<file path="src/rtl/fractal_sync_1d_rf_issue.sv">
// Issue stage for one port of the 1D sync register file: buffers requests in a FIFO,
// checks the head against the RF and drops, errors, re-queues or responds on the verdict.
package fractal_sync_pkg;
    localparam int unsigned SD_WIDTH = 2;
endpackage

module fractal_sync_1d_rf_issue #(
    parameter  int unsigned LEVEL_WIDTH = 1,
    parameter  int unsigned ID_WIDTH    = 1,
    parameter  int unsigned FIFO_DEPTH  = 4,
    parameter  int unsigned MAX_BYPASS  = 7,
    localparam int unsigned SD_WIDTH    = fractal_sync_pkg::SD_WIDTH
) (
    input  logic                   clk_i,
    input  logic                   rst_i,
    fractal_sync_1d_rf_issue_if.slave bus,
    output logic [LEVEL_WIDTH-1:0] level_o,
    output logic [ID_WIDTH-1:0]    id_o,
    output logic [SD_WIDTH-1:0]    sd_local_o,
    output logic                   check_local_o,
    output logic                   check_remote_o,
    input  logic                   present_local_i,
    input  logic                   present_remote_i,
    input  logic                   id_err_i,
    input  logic                   sig_err_i,
    input  logic                   bypass_local_i,
    input  logic                   bypass_remote_i,
    input  logic                   ignore_local_i,
    input  logic                   ignore_remote_i,
    input  logic [SD_WIDTH-1:0]    sd_local_i,
    output logic                   err_o,
    output logic [ID_WIDTH-1:0]    err_id_o
);
    localparam int unsigned CNT_W = $clog2(MAX_BYPASS + 1);
    localparam int unsigned PTR_W = (FIFO_DEPTH > 1) ? $clog2(FIFO_DEPTH) : 1;
    localparam int unsigned OCC_W = $clog2(FIFO_DEPTH + 1);

    typedef struct packed {
        logic [LEVEL_WIDTH-1:0] level;
        logic [ID_WIDTH-1:0]    id;
        logic [SD_WIDTH-1:0]    sd;
        logic                   is_local;
        logic [CNT_W-1:0]       bypass_cnt;
    } entry_t;

    typedef enum logic [1:0] {IDLE, CHECK, EVAL, RESP} state_e;

    entry_t                 mem_q [FIFO_DEPTH];
    logic [PTR_W-1:0]       rd_ptr_q, rd_ptr_d, wr_ptr_q, wr_ptr_d, push_idx;
    logic [OCC_W-1:0]       cnt_q, cnt_d;
    state_e                 state_q, state_d;
    logic                   rsp_valid_q, rsp_valid_d, rsp_local_q, rsp_local_d;
    logic [LEVEL_WIDTH-1:0] rsp_level_q, rsp_level_d;
    logic [ID_WIDTH-1:0]    rsp_id_q, rsp_id_d, err_id_q, err_id_d;
    logic [SD_WIDTH-1:0]    rsp_sd_q, rsp_sd_d;
    logic                   err_q, err_d;

    logic   empty, full, push, pop, repush;
    logic   v_ignore, v_err, v_bypass, v_present;
    entry_t head, new_entry, repush_entry;

    function automatic logic [PTR_W-1:0] ptr_inc(input logic [PTR_W-1:0] p);
        return (p == PTR_W'(FIFO_DEPTH - 1)) ? '0 : p + PTR_W'(1);
    endfunction

    assign empty = (cnt_q == '0);
    assign full  = (cnt_q == OCC_W'(FIFO_DEPTH));
    assign head  = mem_q[rd_ptr_q];

    assign bus.req_ready = !full && !rst_i;
    assign push          = bus.req_valid && bus.req_ready;

    assign level_o        = empty ? '0 : head.level;
    assign id_o           = empty ? '0 : head.id;
    assign sd_local_o     = empty ? '0 : head.sd;
    assign check_local_o  = (state_q == CHECK) && head.is_local;
    assign check_remote_o = (state_q == CHECK) && !head.is_local;

    // Only the verdict of the side that was actually checked is considered.
    assign v_ignore  = head.is_local ? ignore_local_i  : ignore_remote_i;
    assign v_err     = head.is_local ? id_err_i        : sig_err_i;
    assign v_bypass  = head.is_local ? bypass_local_i  : bypass_remote_i;
    assign v_present = head.is_local ? present_local_i : present_remote_i;

    always_comb begin
        new_entry            = '0;
        new_entry.level      = bus.req_level;
        new_entry.id         = bus.req_id;
        new_entry.sd         = bus.req_sd;
        new_entry.is_local   = bus.req_local;
        repush_entry            = head;
        repush_entry.bypass_cnt = head.bypass_cnt + CNT_W'(1);
    end

    always_comb begin
        // NOTE: every signal gets a default first so no path leaves it unassigned (no latches).
        state_d     = state_q;
        pop         = 1'b0;
        repush      = 1'b0;
        rsp_valid_d = rsp_valid_q;
        rsp_level_d = rsp_level_q;
        rsp_id_d    = rsp_id_q;
        rsp_sd_d    = rsp_sd_q;
        rsp_local_d = rsp_local_q;
        err_d       = 1'b0;
        err_id_d    = '0;
        unique case (state_q)
            IDLE:  if (!empty) state_d = CHECK;
            CHECK: state_d = EVAL;
            EVAL: begin
                state_d = IDLE;
                if (v_ignore) begin
                    pop = 1'b1;
                end else if (v_err || (v_bypass && head.bypass_cnt == CNT_W'(MAX_BYPASS))) begin
                    pop      = 1'b1;
                    err_d    = 1'b1;
                    err_id_d = head.id;
                end else if (v_bypass) begin
                    pop    = 1'b1;
                    repush = 1'b1;
                end else if (v_present) begin
                    rsp_valid_d = 1'b1;
                    rsp_level_d = head.level;
                    rsp_id_d    = head.id;
                    rsp_sd_d    = head.is_local ? sd_local_i : head.sd;
                    rsp_local_d = head.is_local;
                    state_d     = RESP;
                end else begin
                    pop = 1'b1;
                end
            end
            RESP: begin
                if (bus.rsp_ready) begin
                    pop         = 1'b1;
                    rsp_valid_d = 1'b0;
                    state_d     = IDLE;
                end
            end
            default: state_d = IDLE;
        endcase
    end

    // A re-push lands at the tail; a simultaneous upstream push goes one slot behind it.
    always_comb begin
        rd_ptr_d = pop ? ptr_inc(rd_ptr_q) : rd_ptr_q;
        push_idx = repush ? ptr_inc(wr_ptr_q) : wr_ptr_q;
        wr_ptr_d = push ? ptr_inc(push_idx) : push_idx;
        cnt_d    = cnt_q + OCC_W'(push) + OCC_W'(repush) - OCC_W'(pop);
    end

    // NOTE: state uses non-blocking assignments so every flop samples pre-edge values.
    always_ff @(posedge clk_i) begin
        if (rst_i) begin
            state_q     <= IDLE;
            rd_ptr_q    <= '0;
            wr_ptr_q    <= '0;
            cnt_q       <= '0;
            rsp_valid_q <= 1'b0;
            rsp_level_q <= '0;
            rsp_id_q    <= '0;
            rsp_sd_q    <= '0;
            rsp_local_q <= 1'b0;
            err_q       <= 1'b0;
            err_id_q    <= '0;
        end else begin
            state_q     <= state_d;
            rd_ptr_q    <= rd_ptr_d;
            wr_ptr_q    <= wr_ptr_d;
            cnt_q       <= cnt_d;
            rsp_valid_q <= rsp_valid_d;
            rsp_level_q <= rsp_level_d;
            rsp_id_q    <= rsp_id_d;
            rsp_sd_q    <= rsp_sd_d;
            rsp_local_q <= rsp_local_d;
            err_q       <= err_d;
            err_id_q    <= err_id_d;
        end
    end

    // NOTE: storage is not reset; the count and pointers alone decide which slots are valid.
    always_ff @(posedge clk_i) begin
        if (repush) mem_q[wr_ptr_q] <= repush_entry;
        if (push)   mem_q[push_idx] <= new_entry;
    end

    assign bus.rsp_valid = rsp_valid_q;
    assign bus.rsp_level = rsp_level_q;
    assign bus.rsp_id    = rsp_id_q;
    assign bus.rsp_sd    = rsp_sd_q;
    assign bus.rsp_local = rsp_local_q;
    assign err_o         = err_q;
    assign err_id_o      = err_id_q;
endmodule

</file>
<file path="src/rtl/fractal_sync_1d_rf_issue_if.sv">
// Upstream request and downstream completed-barrier handshakes of one RF issue port.
// The master drives requests and accepts responses; the slave is the issue stage.
interface fractal_sync_1d_rf_issue_if #(
    parameter int unsigned LEVEL_WIDTH = 1,
    parameter int unsigned ID_WIDTH    = 1,
    parameter int unsigned SD_WIDTH    = 2
);
    logic                   req_valid;
    logic                   req_ready;
    logic [LEVEL_WIDTH-1:0] req_level;
    logic [ID_WIDTH-1:0]    req_id;
    logic [SD_WIDTH-1:0]    req_sd;
    logic                   req_local;

    logic                   rsp_valid;
    logic                   rsp_ready;
    logic [LEVEL_WIDTH-1:0] rsp_level;
    logic [ID_WIDTH-1:0]    rsp_id;
    logic [SD_WIDTH-1:0]    rsp_sd;
    logic                   rsp_local;

    modport master (
        output req_valid, req_level, req_id, req_sd, req_local,
        input  req_ready,
        input  rsp_valid, rsp_level, rsp_id, rsp_sd, rsp_local,
        output rsp_ready
    );

    modport slave (
        input  req_valid, req_level, req_id, req_sd, req_local,
        output req_ready,
        output rsp_valid, rsp_level, rsp_id, rsp_sd, rsp_local,
        input  rsp_ready
    );
endinterface

</file>
<file path="src/flat_wrapper.sv">
// flat-port wrapper written by rule: the top's interface ports become plain ports
module fractal_sync_1d_rf_issue_flat 
#(
    parameter  int unsigned LEVEL_WIDTH = 1,
    parameter  int unsigned ID_WIDTH    = 1,
    parameter  int unsigned FIFO_DEPTH  = 4,
    parameter  int unsigned MAX_BYPASS  = 7,
    localparam int unsigned SD_WIDTH    = fractal_sync_pkg::SD_WIDTH
)
  (clk_i, rst_i, level_o, id_o, sd_local_o, check_local_o, check_remote_o, present_local_i, present_remote_i, id_err_i, sig_err_i, bypass_local_i, bypass_remote_i, ignore_local_i, ignore_remote_i, sd_local_i, err_o, err_id_o, bus_req_valid, bus_req_level, bus_req_id, bus_req_sd, bus_req_local, bus_req_ready, bus_rsp_valid, bus_rsp_level, bus_rsp_id, bus_rsp_sd, bus_rsp_local, bus_rsp_ready);
  fractal_sync_1d_rf_issue_if #(.LEVEL_WIDTH(LEVEL_WIDTH), .ID_WIDTH(ID_WIDTH), .SD_WIDTH((fractal_sync_pkg::SD_WIDTH))) bus_i ();
  input  logic clk_i;
  input  logic rst_i;
  output logic [LEVEL_WIDTH-1:0] level_o;
  output logic [ID_WIDTH-1:0] id_o;
  output logic [SD_WIDTH-1:0] sd_local_o;
  output logic check_local_o;
  output logic check_remote_o;
  input  logic present_local_i;
  input  logic present_remote_i;
  input  logic id_err_i;
  input  logic sig_err_i;
  input  logic bypass_local_i;
  input  logic bypass_remote_i;
  input  logic ignore_local_i;
  input  logic ignore_remote_i;
  input  logic [SD_WIDTH-1:0] sd_local_i;
  output logic err_o;
  output logic [ID_WIDTH-1:0] err_id_o;
  input wire logic [$bits(bus_i.req_valid)-1:0] bus_req_valid;
  input wire logic [$bits(bus_i.req_level)-1:0] bus_req_level;
  input wire logic [$bits(bus_i.req_id)-1:0] bus_req_id;
  input wire logic [$bits(bus_i.req_sd)-1:0] bus_req_sd;
  input wire logic [$bits(bus_i.req_local)-1:0] bus_req_local;
  output wire logic [$bits(bus_i.req_ready)-1:0] bus_req_ready;
  output wire logic [$bits(bus_i.rsp_valid)-1:0] bus_rsp_valid;
  output wire logic [$bits(bus_i.rsp_level)-1:0] bus_rsp_level;
  output wire logic [$bits(bus_i.rsp_id)-1:0] bus_rsp_id;
  output wire logic [$bits(bus_i.rsp_sd)-1:0] bus_rsp_sd;
  output wire logic [$bits(bus_i.rsp_local)-1:0] bus_rsp_local;
  input wire logic [$bits(bus_i.rsp_ready)-1:0] bus_rsp_ready;
  assign bus_i.req_valid = bus_req_valid;
  assign bus_i.req_level = bus_req_level;
  assign bus_i.req_id = bus_req_id;
  assign bus_i.req_sd = bus_req_sd;
  assign bus_i.req_local = bus_req_local;
  assign bus_req_ready = bus_i.req_ready;
  assign bus_rsp_valid = bus_i.rsp_valid;
  assign bus_rsp_level = bus_i.rsp_level;
  assign bus_rsp_id = bus_i.rsp_id;
  assign bus_rsp_sd = bus_i.rsp_sd;
  assign bus_rsp_local = bus_i.rsp_local;
  assign bus_i.rsp_ready = bus_rsp_ready;
  fractal_sync_1d_rf_issue #(.LEVEL_WIDTH(LEVEL_WIDTH), .ID_WIDTH(ID_WIDTH), .FIFO_DEPTH(FIFO_DEPTH), .MAX_BYPASS(MAX_BYPASS)) u_core (.clk_i(clk_i), .rst_i(rst_i), .bus(bus_i), .level_o(level_o), .id_o(id_o), .sd_local_o(sd_local_o), .check_local_o(check_local_o), .check_remote_o(check_remote_o), .present_local_i(present_local_i), .present_remote_i(present_remote_i), .id_err_i(id_err_i), .sig_err_i(sig_err_i), .bypass_local_i(bypass_local_i), .bypass_remote_i(bypass_remote_i), .ignore_local_i(ignore_local_i), .ignore_remote_i(ignore_remote_i), .sd_local_i(sd_local_i), .err_o(err_o), .err_id_o(err_id_o));
endmodule
</file>
<file path="config.mk">
export PLATFORM = asap7
export DESIGN_NAME = fractal_sync_1d_rf_issue_flat
export DESIGN_NICKNAME = d
export VERILOG_FILES = /design/src/rtl/fractal_sync_1d_rf_issue.sv /design/src/rtl/fractal_sync_1d_rf_issue_if.sv /design/src/flat_wrapper.sv
export SDC_FILE = /design/constraint.sdc
export NUM_CORES = 1
export LEC_CHECK = 0
export BUFFER_PORTS_ARGS = -buffer_cell BUFx2_ASAP7_75t_R
export CORE_UTILIZATION = 40
export CORNER = BC
export DETAILED_ROUTE_END_ITERATION = 8
export GPL_ROUTABILITY_DRIVEN = 1
export PLACE_DENSITY_LB_ADDON = 0.25
export SLEW_MARGIN = 20
export SYNTH_ARGS = -nofsm -noshare
export SYNTH_HDL_FRONTEND = slang
export SYNTH_SLANG_ARGS = --single-unit
</file>
<file path="constraint.sdc">
# times in ps, capacitances in fF
create_clock -name clk_i -period 450 [get_ports clk_i]
set_clock_uncertainty 15 [all_clocks]
set_input_delay 90 -clock clk_i [delete_from_list [all_inputs] [get_ports clk_i]]
set_output_delay 90 -clock clk_i [all_outputs]
set_load 1 [all_outputs]
</file>
==> flow_summary.yaml <==
outcome:
  status: "finished clean"
finish:
  nFillCells: 558
  fin_nets: 376
  syn2layout_area_growth_pct: 10.4
  drive_above_1_share: 0.309
  fin_area_sq_um: 45.4
  diodes: 0
critical_path:
  reg2reg_setup_slack_ps: 77
  r2r-end: "u_core.cnt_q[2]$_SDFF_PP0_"
  endpoint_kind: "flop"
  cp.required_ps: 471
  critPathKind: "reg -> reg"
  startpoint_type: "flop"
  arrival_ps: 394
  r2r_cells: 13
  cp_max_fo: 32
routing:
  drc: 0
  wl_m4_microns: 77
  wirelength_microns: 840
  wl_m3_microns: 401
  drt_iter0_markers: 102
  final_antenna_net_count: 0
  wl_m2_microns: 327
  dr.max_layer_used: "M5"
  vias_per_cell: 6.98
  vias: 3001
  drtPass1Iterations: 4
  post_drt_wl_per_cell_microns: 1.95
power_and_ir_drop:
  cellPowerDensity_mw_per_mm2: 15800
  p_leak_nw: 27.2
  peakVddDrop_v: 0.00470
clock_tree:
  cts_resized: 0
  cts_buffers: 5
  htreeDepth: 2
  cts_root_buf: "BUFx2"
  clkSinkCount: 51
  clock_latency_ps: 44
  cts_setup_buffers: 0
  cts_tree: "built"
  clk_pin_slew_ps: 36
  holdBufCountCts: 0
  clock_path_buffers: 2
sta:
  finalHoldViolations: 0
  rsz0062_at_grt: "no"
  period_share: 0.828
  slew_viol_final: 0
  worstMarginPinSlew_ps: 67.3
  setup_tns_ps: 0
  slew_headroom: 0.790
  timing.fmax_mhz: 2680
  setup_viol: 0
  final.min_clock_period_ps: 373
synth:
  synth_top_area_cell: "DFFHQNx1"
  ys_types: 30
  yosys_register_bits: 51
  yosys-top-cells-count: "INVx1, DFFHQNx1, NAND2x1"
  syn-num-nets: 351
  synthAdderAreaFrac: 0.00992
  synth_top_area_share: 0.361
  synthCells: 330
  ys.warnings.count: 1
  syn_area_per_cell_sq_um: 0.125
  synth_comb_area_leader: "compound AO/OA/AOI/OAI gates"
  synth_compound_area_frac: 0.279
  synthFlopType: "DFFHQNx1"
  async_flop_share: 0
  syn_area_sq_um: 41.2
  yosys-top-cells-area: "DFFHQNx1, AO221x1, NAND2x1"
  ys_seq_area_frac: 0.361
  yosysMostFrequentCell: "INVx1"
  synth_xor_area_frac: 0.0273
  synthSimpleGateAreaFrac: 0.228
placement:
  dp_hpwl_microns: 618
  place_area_sq_um: 44.4
  numPortBuffers: 33
  globalplace.congestion: 0.566
min_path:
  holdPathEnd: "u_core.mem_q[0][0]$_SDFFE_PP0P_"
  hp-start: "u_core.mem_q[0][0]$_SDFFE_PP0P_"
  whs_path_depth: 1
  min_path_type: "reg -> reg"
die:
  ios: 34
  dieArea_sq_um: 148
  core_area_sq_um: 101
  die_w_microns: 12.1
  row_count: 37
  fp.dieH_microns: 12.1
  initial_core_util: 0.408
global_route:
  grt_pass1_wl_microns: 1320
  grtUsageTotal: 0.0691
  grt_max_degree: 33
  grt_overflow_total: 0
  first_global_vias: 2816
job:
  maxCapViolCount: 0
==> cell families after synthesis <==
logic type                 after synthesis
xor gates and xnor gates                 7
buffers and inverters                   71
DFF                                     51
and+or+nand+nor                        105
AOI/OAI and AO/OA                       94
adders and majority gates                2
==> state kept, by name, indices dropped and copies added (netlist names), named ones only <==
signal / flops
u_core.bus.rsp_valid: 1
u_core.mem_q: 32
u_core.bus.rsp_local: 1
u_core.wr_ptr_q: 2
u_core.bus.rsp_level: 1
u_core.err_id_o: 1
u_core.bus.rsp_sd: 2
u_core.state_q: 2
u_core.cnt_q: 3
u_core.err_o: 1
u_core.rd_ptr_q: 2
u_core.bus.rsp_id: 1
==> metal layers <==
metal,global-route usage,vias up
M1,-,1182
M2,0.160,1595
M3,0.137,186
M4,0.0180,38
M5,0.0222,0
M6,0,0
M7,0,-
==> through the flow <==
stage,hold WS (ps),setup WS [ps],cells,power [W],utilization
finish,28.6,77.3,430,0.000716,0.450
global route,30.7,70.8,430,0.000737,0.450
CTS,28.9,82.7,430,0.000716,0.450
detailed placement,26.9,80.9,422,0.000608,0.440
global placement,26.9,85.7,422,0.000608,0.440
floorplan,25.4,100,330,0.000576,-
==> how the worst max path moves through the flow <==
stage          startpoint                         end
3_3_place_gp         flop  u_core.cnt_q[2]$_SDFF_PP0_
4_1_cts              flop  u_core.cnt_q[2]$_SDFF_PP0_
3_5_place_dp         flop  u_core.cnt_q[2]$_SDFF_PP0_
2_1_floorplan        flop  u_core.cnt_q[2]$_SDFF_PP0_
5_1_grt              flop  u_core.cnt_q[2]$_SDFF_PP0_
6_report             flop  u_core.cnt_q[2]$_SDFF_PP0_
==> power by group <==
part	internal [W]	switching, W
Clock	0.0000556	0.0000581
Combinational	0.000152	0.000152
Sequential	0.000260	0.0000374
Total	0.000468	0.000248
==> layout make-up <==
type	instances	area, sq um	share of cell area
tap	74	2.16	0.0475
timing repair buffer	34	2.55	0.0561
sequential	51	14.9	0.327
inverter	55	2.43	0.0536
multi-input combinational	208	22.4	0.493
clock buffer	8	1.04	0.0228
==> cell usage in the layout (no fill, tap or decap), types with 11 or more instances in the layout <==
cell / count
AND2x2: 18
AND3x1: 21
AO21x1: 18
AO221x1: 20
BUFx2: 38
DFFHQNx1: 51
INVx1: 53
NAND2x1: 30
NOR2x1: 19
OA211x2: 20
OA21x2: 11
==> worst max-delay path, cell delays in order, from the launching register on <==
cell and delay (ps):
DFFHQNx1 44, BUFx6f 22, NAND2x1 9, OA211x2 35
NOR2x1 35, OA21x2 28, OA31x2 27, XNOR2x2 28
FAx1 15, INVx1 12, FAx1 19, XNOR2x2 28
XNOR2x2 20, AND2x2 14
No activity file was read; power rests on OpenSTA's default activity.
